File: config.mk
export PLATFORM = asap7
export DESIGN_NAME = ram_arbiter
export DESIGN_NICKNAME = d
export VERILOG_FILES = /design/src/rtl/ram_arb_pkg.sv /design/src/rtl/rr_arbiter.sv /design/src/rtl/ram_arbiter.sv
export SDC_FILE = /design/constraint.sdc
export NUM_CORES = 1
export LEC_CHECK = 0
export BUFFER_PORTS_ARGS = -buffer_cell BUFx2_ASAP7_75t_R
export CAP_MARGIN = 20
export CORE_UTILIZATION = 31
export CORNER = BC
export DETAILED_ROUTE_END_ITERATION = 8
export PLACE_DENSITY = 0.84
export SYNTH_ARGS = -nofsm -noshare
export SYNTH_HDL_FRONTEND = slang
export SYNTH_HIERARCHICAL = 1
export SYNTH_MINIMUM_KEEP_SIZE = 0
export SYNTH_SLANG_ARGS = --single-unit
File: constraint.sdc
# times in ps, capacitances in fF
create_clock -name clk -period 200 [get_ports clk]
set_clock_uncertainty 15 [all_clocks]
set_input_delay 10 -clock clk [delete_from_list [all_inputs] [get_ports clk]]
set_output_delay 10 -clock clk [all_outputs]
set_load 1 [all_outputs]
File: src/rtl/ram_arb_pkg.sv
// Shared defaults, command encoding and sizing helper for the RAM arbiter.
package ram_arb_pkg;

    localparam int unsigned DEF_DATA_WIDTH = 8;
    localparam int unsigned DEF_ADDR_WIDTH = 4;
    localparam int unsigned DEF_NUM_REQ    = 2;

    localparam logic CMD_RD = 1'b0;
    localparam logic CMD_WR = 1'b1;

    // Bits needed to index `value` entries; never less than one.
    function automatic int unsigned clog2(input int unsigned value);
        int unsigned res;
        res = 0;
        while ((32'd1 << res) < value) begin
            res++;
        end
        return (res == 0) ? 1 : res;
    endfunction

endpackage

File: src/rtl/rr_arbiter.sv
// Round-robin grant generator: searches from rr_ptr upward and advances the
// pointer past the winner whenever a grant is taken.
module rr_arbiter
    import ram_arb_pkg::*;
#(
    parameter int unsigned NUM_REQ = DEF_NUM_REQ,
    localparam int unsigned PTR_W  = clog2(NUM_REQ)
) (
    input  logic               clk,
    input  logic               rst,
    input  logic [NUM_REQ-1:0] req,
    input  logic               accept,
    output logic [NUM_REQ-1:0] gnt,
    output logic [PTR_W-1:0]   rr_ptr
);

    logic [PTR_W-1:0] ptr_q, ptr_d;
    logic [PTR_W-1:0] gnt_idx;
    logic [PTR_W-1:0] cand;
    logic             found;

    always_comb begin
        gnt     = '0;
        gnt_idx = '0;
        cand    = '0;
        found   = 1'b0;
        if (!rst) begin
            for (int unsigned i = 0; i < NUM_REQ; i++) begin
                cand = PTR_W'((32'(ptr_q) + i) % NUM_REQ);
                if (!found && req[cand]) begin
                    found     = 1'b1;
                    gnt[cand] = 1'b1;
                    gnt_idx   = cand;
                end
            end
        end
    end

    always_comb begin
        ptr_d = ptr_q;
        if (accept) begin
            ptr_d = (gnt_idx == PTR_W'(NUM_REQ - 1)) ? '0 : gnt_idx + 1'b1;
        end
    end

    always_ff @(posedge clk) begin
        if (rst) begin
            ptr_q <= '0;
        end else begin
            ptr_q <= ptr_d;
        end
    end

    assign rr_ptr = ptr_q;

endmodule

File: src/rtl/ram_arbiter.sv
// Round-robin sharing of one single-port synchronous RAM between NUM_REQ requesters.
// Define RAM_ARB_WR_ACK_EN to make accepted writes return a response too.
module ram_arbiter
    import ram_arb_pkg::*;
#(
    parameter int unsigned DATA_WIDTH = DEF_DATA_WIDTH,
    parameter int unsigned ADDR_WIDTH = DEF_ADDR_WIDTH,
    parameter int unsigned NUM_REQ    = DEF_NUM_REQ
) (
    input  logic                          clk,
    input  logic                          rst,
    input  logic [NUM_REQ-1:0]            req_valid,
    output logic [NUM_REQ-1:0]            req_ready,
    input  logic [NUM_REQ-1:0]            req_we,
    input  logic [NUM_REQ*ADDR_WIDTH-1:0] req_addr,
    input  logic [NUM_REQ*DATA_WIDTH-1:0] req_wdata,
    output logic [NUM_REQ-1:0]            rsp_valid,
    output logic [DATA_WIDTH-1:0]         rsp_rdata,
    output logic                          ram_we,
    output logic [ADDR_WIDTH-1:0]         ram_addr,
    output logic [DATA_WIDTH-1:0]         ram_din,
    input  logic [DATA_WIDTH-1:0]         ram_dout
);

    localparam int unsigned PTR_W = clog2(NUM_REQ);

`ifdef RAM_ARB_WR_ACK_EN
    localparam bit WR_ACK = 1'b1;
`else
    localparam bit WR_ACK = 1'b0;
`endif

    logic [NUM_REQ-1:0] gnt;
    logic [PTR_W-1:0]   rr_ptr;
    logic               accept;
    logic [NUM_REQ-1:0] rsp_pend_q, rsp_pend_d;

    rr_arbiter #(
        .NUM_REQ(NUM_REQ)
    ) u_arb (
        .clk   (clk),
        .rst   (rst),
        .req   (req_valid),
        .accept(accept),
        .gnt   (gnt),
        .rr_ptr(rr_ptr)
    );

    assign req_ready = gnt;
    assign accept    = |(req_valid & gnt);

    // Grant is one-hot, so the first match is the only match.
    always_comb begin
        ram_we   = 1'b0;
        ram_addr = '0;
        ram_din  = '0;
        for (int unsigned i = 0; i < NUM_REQ; i++) begin
            if (gnt[i]) begin
                ram_we   = req_we[i];
                ram_addr = req_addr[i*ADDR_WIDTH +: ADDR_WIDTH];
                ram_din  = req_wdata[i*DATA_WIDTH +: DATA_WIDTH];
            end
        end
    end

    always_comb begin
        rsp_pend_d = '0;
        if (accept && (ram_we == CMD_RD || (WR_ACK && ram_we == CMD_WR))) begin
            rsp_pend_d = gnt;
        end
    end

    always_ff @(posedge clk) begin
        if (rst) begin
            rsp_pend_q <= '0;
        end else begin
            rsp_pend_q <= rsp_pend_d;
        end
    end

    // Masking by rst drops the response of a read accepted just before reset.
    assign rsp_valid = rsp_pend_q & {NUM_REQ{~rst}};
    assign rsp_rdata = ram_dout;

    ptr_in_range: assert property (@(posedge clk) disable iff (rst) 32'(rr_ptr) < NUM_REQ);
    ready_onehot: assert property (@(posedge clk) $onehot0(req_ready));

endmodule

==> run summary, run 1 <==
In this run the number of cells on the critical path is 5. The startpoint of the worst register-to-register path is u_arb/rr_ptr. Power spread over the standard cell area amounts to 10920 mW/mm2. The worst-case hold slack was 0.7784 ps; the via count normalized by instance count was 4.920. The routed layout has 615 vias.

The tools report the number of failing hold endpoints at the final stage as 0. For the number of H-tree levels, the log shows 1. Measured against its own limit, the worst slew margin works out to 91.38%. Wire segments on M3 add up to 57 um in the final route.

For the number of global-route vias before repair, the log shows 627. The die span in x was 6.137 um. TritonCTS built the clock tree. The total standard cell area after synthesis was 5.307 um2. For the latest clock arrival within the worst-skew pair, the log shows 25 ps. The largest individual stage delay along the critical path comes from the cell DFFHQNx1_ASAP7_75t_R. The total design power is 0.1092 mW, and the area overhead of the layout relative to synthesis is 88.47%.

The final cell count without fillers came out at 125. Achievable frequency: 5.155 GHz. Entering global routing, the biggest net connects 15 pins. For the worst path required time, the log shows 175 ps. Mean instance size in the synthesized netlist: 0.1179 um2. Traced cell by cell, the critical path runs through BUFx3, OA211x2, AND2x4, AO22x1, BUFx2.

The worst setup path is captured at a primary output. The final standard cell utilization of the core was 60.18%; the maximum fanout along the worst path was 7. Summed over all nets, the half-perimeter wirelength after detailed placement is 133.6 um. The worst hold path begins at req_we[1].

The root buffer cell chosen for the clock tree is BUFx2_ASAP7_75t_R. The count of cells along the worst register-to-register path came out at 6. Synthesis produced 45 cells.

Summed over all layers, the global routing overflow is 0. For flop-to-flop paths, the worst setup slack is 16 ps. The worst-case IR drop observed on VDD is 4.420 mV. The run gives 37.66 um2 as the area of the die.

Total wire length: 166 um. For this run, design rule violations remaining after detail routing come to 0. The run gives 0 as the number of antenna-violating nets in the routed design. After the first detailed-routing iteration, the DRC count stood at 5. The number of I/O pins was 63. The tools report the detailed-router iteration count before antenna repair as 2.

STA classifies the critical path startpoint as a flip-flop. The sum of M4 wire segment lengths after detailed routing is 40 um, and the weighted congestion at the end of routability-driven global placement is 0.5013. The count of maximum capacitance violations is 0. The critical path in this run is classified as flip-flop to primary output. 0 antenna diodes ended up in the layout. The cell row count is 15, and the M2 wire length is 55 um.

The final critical path time including I/O delays and setup works out to 194.0 ps. For the wire length of the first global-routing pass, the log shows 255 um. Setup repair after global routing left no endpoint under its margin.

Launching element of the worst setup path: u_arb/rr_ptr. The average wire per standard cell was 1.328 um. Portion of the clock cycle consumed by the worst path in the final layout: 96.99%. The kind of cell adding the most delay to the critical path was compound AO/OA/AOI/OAI gates. The most critical setup path has its endpoint at ram_din[6]. Synthesis produced a netlist with a net count of 83. In this run the static leakage power is 5.474 nW. The total placed cells including tap cells came out at 111.

Measured along the y axis, the die boundary spans 6.137 um. Counting along the longest clock path gives a buffer depth of 2. For this run, the total global-route usage over all layers was measured as 5.427%. Setup violations remaining at the end of the flow were counted as 0. Counting the buffers created by CTS gives 3.

Of the cells placed in the final design, the portion with a size suffix greater than 1 is 72.63%. The transition time at the pin with the least slew margin works out to 27.57 ps. The run gives 0 as the number of pins exceeding their max-slew limit in the final report. During placement, the flow inserted port buffers numbering 46.

The final sum of negative setup slack was 0 ps; the buffers plus inverters on the worst setup path was 2. The path category of the worst min-delay check was input pin to flip-flop. The total area inside the core boundary comes to 16.62 um2.

STA puts the critical path data arrival time at 169 ps. The tools report the number of warnings issued by yosys as 33. The clock-pin transition on the worst setup and hold timing paths is 7 ps, and the largest incremental delay on the critical path is 43 ps.

The run finished with clean final reports. Endpoint of the lowest-slack register-to-register path: u_arb/rr_ptr. For the number of clock sinks seen by CTS, the log shows 3. The number of nets in the finished design was 134. For the effective utilization at floorplan, the log shows 31.93%.
## flip-flops by register name, summed over array words and instances, names as in the netlist
register      flops
rsp_pend_q        2
u_arb/rr_ptr      1
## worst register-to-register path, stage by stage, from the launching register on
cell                  delay (ps)
DFFHQNx1_ASAP7_75t_R          43
BUFx3_ASAP7_75t_R             19
OA211x2_ASAP7_75t_R           29
AO22x2_ASAP7_75t_R            27
AND2x2_ASAP7_75t_R            17
AOI221x1_ASAP7_75t_R          10
BUFx2_ASAP7_75t_R             14
## layer usage
metal	up-vias	share of wire [%]	track usage, %
M1	258	-	-
M2	274	33	12.09
M3	56	34	8.004
M4	19	24	3.783
M5	8	7.8	3.155
M6	0	0	0.5495
M7	-	0	0
## where the power goes
group / leakage, nW / internal (mW) / switching, mW
Sequential: 0.492 / 0.0240 / 0.000757
Combinational: 4.81 / 0.0286 / 0.0177
Clock: 0.174 / 0.0261 / 0.0120
Total: 5.47 / 0.0787 / 0.0305
## cell type report
cell class,instances,area [um2]
Clock buffer,4,0.2916
Fill cell,120,6.619
Inverter,6,0.2770
Multi-Input combinational cell,26,3.558
Sequential cell,3,0.8748
Tap cell,30,0.8748
Timing Repair Buffer,56,4.126
## repair_timing
item / in CTS / in global routing
gates cloned: 0 / 1
endpoints found under the setup margin: 13 / 13
pin swaps: 0 / 1
gates resized for setup: 1 / 3
hold buffers: 7 / 0
hold endpoints to repair: 3 / 0
setup buffers: 1 / 1
## how the worst min path moves through the flow
stage                    end  cells past startpoint  slack [ps]
2_1_floorplan   u_arb/rr_ptr                      1          -8
3_3_place_gp    rsp_rdata[0]                      0           5
3_5_place_dp    rsp_rdata[0]                      0           5
4_1_cts        rsp_pend_q[1]                      4         0.7
5_1_grt        rsp_pend_q[1]                      4         0.7
6_report       rsp_pend_q[1]                      4         0.8
## placed cells by master, fill, tap and decap left out
master	n
INVx1_ASAP7_75t_R	5
NOR2x1_ASAP7_75t_R	2
AO22x2_ASAP7_75t_R	1
INVx2_ASAP7_75t_R	1
AOI221x1_ASAP7_75t_R	2
OA211x2_ASAP7_75t_R	1
AND2x4_ASAP7_75t_R	2
NAND2x2_ASAP7_75t_R	1
DFFHQNx1_ASAP7_75t_R	3
AND2x2_ASAP7_75t_R	1
AO22x1_ASAP7_75t_R	13
AND3x4_ASAP7_75t_R	1
NAND3x1_ASAP7_75t_R	1
AND4x2_ASAP7_75t_R	1
BUFx3_ASAP7_75t_R	3
BUFx2_ASAP7_75t_R	57
## stage by stage
step	worst slack [ps]	area, um2
final	6.030	10.00
after global routing	0.1479	10.00
after CTS	0.2486	9.652
after detailed placement	18.35	8.704
after global placement	20.61	8.704
after floorplan	27.39	5.307
Power figures use the tool's default switching activity.
==> run 2, diff against run 1 <==
- HOLD_SLACK_MARGIN: unset -> 3.0
==> run 2 against run 1 <==
  * Die area unchanged
  * Routed wire length increased by 1.2%
  * First-iteration DRC count unchanged
  * Sequential share of layout area decreased by 0.063 points
  * Critical path type unchanged
  * Critical endpoint unchanged
==> run summary, run 2 (same netlist as run 1, synthesis figures left out) <==
The worst register-to-register path begins at u_arb/rr_ptr. For the effective utilization at floorplan, the log shows 31.93% (unchanged). The detailed-router iteration count before antenna repair is 2 (unchanged), and the wire length of the first global-routing pass is 258 um (+1.2%). The final sum of negative setup slack is 0 ps (unchanged), and the area of the die is 37.66 um2 (unchanged). The average wire per standard cell came out at 1.333 um (+0.40%).

Endpoint of the lowest-slack register-to-register path: u_arb/rr_ptr. The tools report the number of DRC violations after detailed routing as 0 (unchanged). The total wire length is 168 um (+1.2%), and the number of design-rule violations left by the first detailed-router iteration is 5 (unchanged).

The logs give 0.07903 mW (+0.41%) for the internal power of the cells and 637 (+1.6%) for the number of global-route vias before repair. The tools report the count of maximum capacitance violations as 0 (unchanged). The achievable frequency is 5.150 GHz (-0.10%), and the total setup violations reported at the end of the flow is 0 (unchanged).

The share of cells above drive strength 1 is 72.92% (+0.29 points). Setup repair after global routing left no endpoint under its margin. The largest net degree at the start of global routing was 15 (unchanged); the area overhead of the layout relative to synthesis was 89.84%. The latest clock arrival within the worst-skew pair was 25 ps (about the same); the area of the multi-input gates was 3.558 um2 (unchanged).

The overall via count from detail_route came out at 623 (+1.3%). The run gives 0 (unchanged) as the number of pins exceeding their max-slew limit in the final report. The normalized max-slew margin was 91.38% (unchanged); the maximum vdd drop was 4.418 mV (about the same). Die span in x: 6.137 um (unchanged).

The portion of the clock cycle consumed by the worst path in the final layout is 97.08% (+0.098 points), and the transition time at the pin with the least slew margin is 27.57 ps (unchanged). Via count normalized by instance count: 4.944 (+0.50%). The startpoint identified for the worst hold timing path is ram_dout[0].

The run finished with clean final reports. The total of buffers placed on input and output ports works out to 46 (unchanged). Leaving out fill and tap cells, the most frequent cell in the layout is BUFx2_ASAP7_75t_R. The flip-flop count of the largest register after layout came out at 2 (unchanged). The path class of the tightest hold or removal check is input pin to primary output.

The arrival time at the worst endpoint was 169 ps (about the same); the fill cell instance count of the final layout was 123 (+2.5%). The clock group share of total power was 34.8% (about the same). The chip height was 6.137 um (unchanged). The switching power came out at 0.03059 mW (+0.42%).

The worst hold path terminates at rsp_rdata[0]. The worst setup path is captured at a primary output. The total congestion overflow came out at 0 (unchanged). The clock-pin transition on the worst setup and hold timing paths is 7 ps (about the same). The number of failing hold endpoints at the final stage came out at 0 (unchanged).

Flop-to-flop setup slack: 16 ps (about the same). The clock tree buffer depth was 2 (unchanged); the half-perimeter wire length of the detailed placement result was 133.6 um (unchanged). TritonCTS built the clock tree. The run gives 15 (unchanged) as the cell row count.

The final critical path time including I/O delays and setup works out to 194.2 ps (+0.1963 ps). The number of H-tree levels was 1 (unchanged); the number of clock sinks seen by CTS was 3 (unchanged). The logs give 0 (unchanged) for the number of inserted diodes and 135 (+0.75%) for the number of nets in the finished design.

The count of cells along the worst register-to-register path is 6 (unchanged). The total power density per cell area was 10880 mW/mm2 (-0.31%). The register with the most flip-flops is rsp_pend_q.

Number of buffers inserted during clock tree synthesis: 3 (unchanged). The worst setup path is launched from a flip-flop. The overall fraction of global-route tracks in use is 5.509% (+0.082 points), and the combinational share of power is 42.7% (+0.3 points). The maximum fanout along the worst path is 7 (unchanged), and the standard cell core area is 16.62 um2 (unchanged). The flip-flop and latch area is 0.8748 um2 (unchanged). In the layout the commonest cells are BUFx2_ASAP7_75t_R (58), AO22x1_ASAP7_75t_R (13), INVx1_ASAP7_75t_R (5), BUFx3_ASAP7_75t_R (3), DFFHQNx1_ASAP7_75t_R (3). For the number of I/O pins, the log shows 63 (unchanged). The tools report the number of antenna-violating nets in the routed design as 0 (unchanged).

The count of cells along the worst hold path was 0 (-4). The logs give 5.518 nW (+0.79%) for the leakage dissipation and 0.5013 (unchanged) for the weighted congestion at the end of routability-driven global placement. The critical path is of the flip-flop to primary output type.

The logs give 5.021 ps (+4.243 ps) for the worst-case hold slack and 175 ps (about the same) for the worst path required time. The root buffer cell chosen for the clock tree is BUFx2_ASAP7_75t_R. The sequential share of power is 22.6% (about the same), and the switching fraction of total power is 27.91% (about the same).
-- run 2: what timing repair did --
item / 4_1_cts / 5_1_grt
setup buffers: 1 / 1
endpoints found under the setup margin: 13 / 13
hold buffers: 8 / 0
pin swaps: 0 / 1
gates resized for setup: 1 / 3
endpoints found under the hold margin: 3 / 0
cloned: 0 / 1
-- run 2: worst max path at each step --
stage	endpoint	from	cells past startpoint
after floorplan	rsp_pend_q[1]	u_arb/rr_ptr	5
after global placement	ram_din[6]	u_arb/rr_ptr	6
after detailed placement	ram_din[6]	u_arb/rr_ptr	6
after CTS	ram_din[5]	u_arb/rr_ptr	6
after global routing	ram_addr[1]	u_arb/rr_ptr	5
final	ram_din[6]	u_arb/rr_ptr	5
-- run 2: final cells by class --
class                           instances  share of cell area (%)
Sequential cell                         3                   8.683
Tap cell                               30                   8.683
Inverter                                6                   2.750
Clock buffer                            4                   2.894
Timing Repair Buffer                   57                   41.68
Multi-Input combinational cell         26                   35.31
-- run 2: worst max-delay path: stages, from the launching register on --
cell                  delay, ps
DFFHQNx1_ASAP7_75t_R         43
BUFx3_ASAP7_75t_R            19
OA211x2_ASAP7_75t_R          29
AND2x4_ASAP7_75t_R           19
AO22x1_ASAP7_75t_R           19
BUFx2_ASAP7_75t_R            14
-- run 2: through the flow --
stage / instances / power, mW / instance area [um2] / util [%] / setup WS (ps)
global placement: 111 / 0.06453 / 8.704 / 52.37 / 20.61
global route: 126 / 0.1141 / 10.07 / 60.61 / 0.1479
CTS: 124 / 0.1076 / 9.725 / 58.51 / 0.2486
finish: 126 / 0.1096 / 10.07 / 60.61 / 5.833
floorplan: 45 / 0.04736 / 5.307 / - / 27.39
detailed placement: 111 / 0.06481 / 8.704 / 52.37 / 18.35
-- run 2: routing by layer --
layer	share of wire, %	vias up	GRT usage (%)	wire length, um
M7	0	-	0	0
M6	0	0	0.5495	0
M5	7.7	8	3.155	13
M4	24	19	3.783	40
M3	35	56	8.363	58
M2	32	280	12.09	54
M1	-	260	-	-
-- run 2: power groups by stage --
stage	Sequential [mW]	Clock, mW	Combinational (mW)
floorplan	0.0253	0	0.0220
global placement	0.0253	0	0.0392
detailed placement	0.0254	0	0.0394
CTS	0.0247	0.0384	0.0445
global route	0.0248	0.0402	0.0491
finish	0.0248	0.0381	0.0468
==> run 3, diff against run 2 <==
- PLACE_DENSITY: 0.84 -> 0.89
==> run 3 against run 2 <==
  * Sequential power is essentially flat
  * Die area is the same
  * Final cell count shrank 0.79%
  * Clock power is essentially flat
  * Critical path depth is the same
  * Critical endpoint is now ram_din[5]
  * First-iteration DRC count grew to 2.6 times the previous value
  * Fmax shrank 0.79%
  * Non-clock buffer count is the same
==> run summary, run 3 (same netlist as run 1, synthesis figures left out) <==
The run gives 144.9 um (+8.5%) as the half-perimeter wire length of the detailed placement result. Leaving out fill and tap cells, the most frequent cell in the layout is BUFx2_ASAP7_75t_R. By startpoint and endpoint, the worst setup path is classified as flip-flop to primary output. The run gives 0 (unchanged) as the total congestion overflow. The run gives 63 (unchanged) as the number of I/O pins. The overall via count from detail_route is 651 (+4.5%), and the via count normalized by instance count is 5.208 (+5.3%). For the wire length of the first global-routing pass, the log shows 291 um (+13%). The arrival time at the worst endpoint is 171 ps (+2 ps), and the share of cells above drive strength 1 is 71.58% (-1.3 points). Clock-pin transition on the worst setup and hold timing paths: 7 ps (about the same). The area of the die was 37.66 um2 (unchanged). The worst-case hold slack is 5.021 ps (-0.0003000 ps), and the number of clock sinks seen by CTS is 3 (unchanged). The logs give 0 (unchanged) for the number of inserted diodes and 1 (unchanged) for the number of H-tree levels.

The count of maximum capacitance violations came out at 0 (unchanged). Total wire length: 180 um (+7.1%). The M3 routed wirelength came out at 72 um (+24%). The chip height came out at 6.137 um (unchanged). The flow ran to the end, and the final reports show no timing, DRC or antenna violations. The weighted congestion at the end of routability-driven global placement was 0.5111 (+2.0%); the number of design-rule violations left by the first detailed-router iteration was 13 (+8).

Portion of the clock cycle consumed by the worst path in the final layout: 97.85% (+0.77 points). The run gives 91.31% (about the same) as the normalized max-slew margin. The run gives 0.1085 mW (-1.1%) as the total design power.

The sum of M4 wire segment lengths after detailed routing came out at 36 um (-10%). The clock tree buffer depth is 2 (unchanged). The run gives 686 (+7.7%) as the number of global-route vias before repair. The leakage dissipation was 5.298 nW (-4.0%). For the flip-flop and latch area, the log shows 0.8748 um2 (unchanged).

The run gives 5.110 GHz (-0.79%) as the achievable frequency. The area overhead of the layout relative to synthesis was 86.82%. The average wire per standard cell is 1.440 um (+8.0%), and the number of buffers inserted during clock tree synthesis is 3 (unchanged). Path category of the worst min-delay check: input pin to primary output.

The register with the most flip-flops is rsp_pend_q. Setup repair after global routing could not meet its margin everywhere. The transition time at the pin with the least slew margin came out at 27.80 ps (+0.2277 ps). The flip-flop count of the largest register after layout was 2 (unchanged). The run gives 0 (unchanged) as the number of failing hold endpoints at the final stage. The maximum vdd drop is 2.853 mV (-35%), and the number of DRC violations after detailed routing is 0 (unchanged). The tools report the worst path required time as 175 ps (about the same). The overall fraction of global-route tracks in use came out at 6.188% (+0.68 points). In this run the clock root is driven by a BUFx2_ASAP7_75t_R.

The tools report the M2 wire length as 58 um (+7.4%). The detailed-router iteration count before antenna repair is 2 (unchanged), and the final critical path time including I/O delays and setup is 195.7 ps (+1.536 ps). For the number of pins exceeding their max-slew limit in the final report, the log shows 0 (unchanged). The total power density per cell area was 10940 mW/mm2 (+0.54%); the latest clock arrival within the worst-skew pair was 25 ps (about the same).

The tools report the area of the multi-input gates as 3.412 um2 (-4.1%). The tools report the total placed instance area as 8.704 um2 (unchanged). Total of buffers placed on input and output ports: 46 (unchanged).

For the effective utilization at floorplan, the log shows 31.93% (unchanged). The die span in x is 6.137 um (unchanged), and the design area is 9.914 um2 (-1.6%). Total setup violations reported at the end of the flow: 0 (unchanged). The standard cell core area came out at 16.62 um2 (unchanged). The top cell types in the final layout, fill and taps aside, are BUFx2_ASAP7_75t_R (58), AO22x1_ASAP7_75t_R (13), INVx1_ASAP7_75t_R (6), BUFx3_ASAP7_75t_R (3), DFFHQNx1_ASAP7_75t_R (3). The run gives 15 (unchanged) as the cell row count. The tools report the largest net degree at the start of global routing as 15 (unchanged).

The fill cell instance count of the final layout was 102 (-17%). The maximum fanout along the worst path is 14 (+7). The worst setup path is captured at a primary output. The number of antenna-violating nets in the routed design is 0 (unchanged).

The worst setup path is launched from a flip-flop. TritonCTS built the clock tree. The run gives 134 (-0.74%) as the number of nets in the finished design.
run 3: timing repair:
action | CTS | global route
setup buffers | 1 | 1
pin swaps | 0 | 1
endpoints found under the hold margin | 3 | 0
gates resized for setup | 2 | 0
endpoints found under the setup margin | 13 | 12
hold buffers | 8 | 0
cloned | 0 | 0
run 3: worst paths after layout:
path / startpoint / to / slack, ps / cells past startpoint
setup / recovery: u_arb/rr_ptr / ram_din[5] / 4 / 5
hold / removal: ram_dout[7] / rsp_rdata[7] / 5 / 0
hold reg to reg: u_arb/rr_ptr / u_arb/rr_ptr / 48 / 3
setup reg to reg: u_arb/rr_ptr / u_arb/rr_ptr / 19 / 6
run 3: cell type report:
class                      count  area share [%]
multi-input combinational     25           34.41
sequential                     3           8.824
clock buffer                   4           2.941
tap                           30           8.824
timing repair buffer          57           42.35
inverter                       6           2.647
run 3: layer usage:
layer,vias up,track usage [%],share of wire (%)
M1,257,-,-
M2,304,12.21,32
M3,56,11.42,40
M4,30,3.428,20
M5,4,3.398,6.7
M6,0,0.3663,0
M7,-,0,0
run 3: worst max-delay path, stage by stage, from the launching register on:
cell and delay, ps:
DFFHQNx1_ASAP7_75t_R 43, BUFx3_ASAP7_75t_R 19, OA211x2_ASAP7_75t_R 27, AND2x4_ASAP7_75t_R 21, AO22x1_ASAP7_75t_R 21, BUFx2_ASAP7_75t_R 14
run 3: stage by stage:
step                setup TNS [ps]  worst slack [ps]  util, %  cells
global placement                 0             20.02    52.37    111
finish                           0             4.297    59.65    125
CTS                              0             4.252    59.12    124
detailed placement               0             16.41    52.37    111
floorplan                        0             27.39        -     45
global route                -2.532           -0.7081    59.65    125
run 3: power by group:
group	switching (mW)	internal (mW)
Clock	0.0118	0.0261
Sequential	0.000763	0.0240
Combinational	0.0176	0.0282
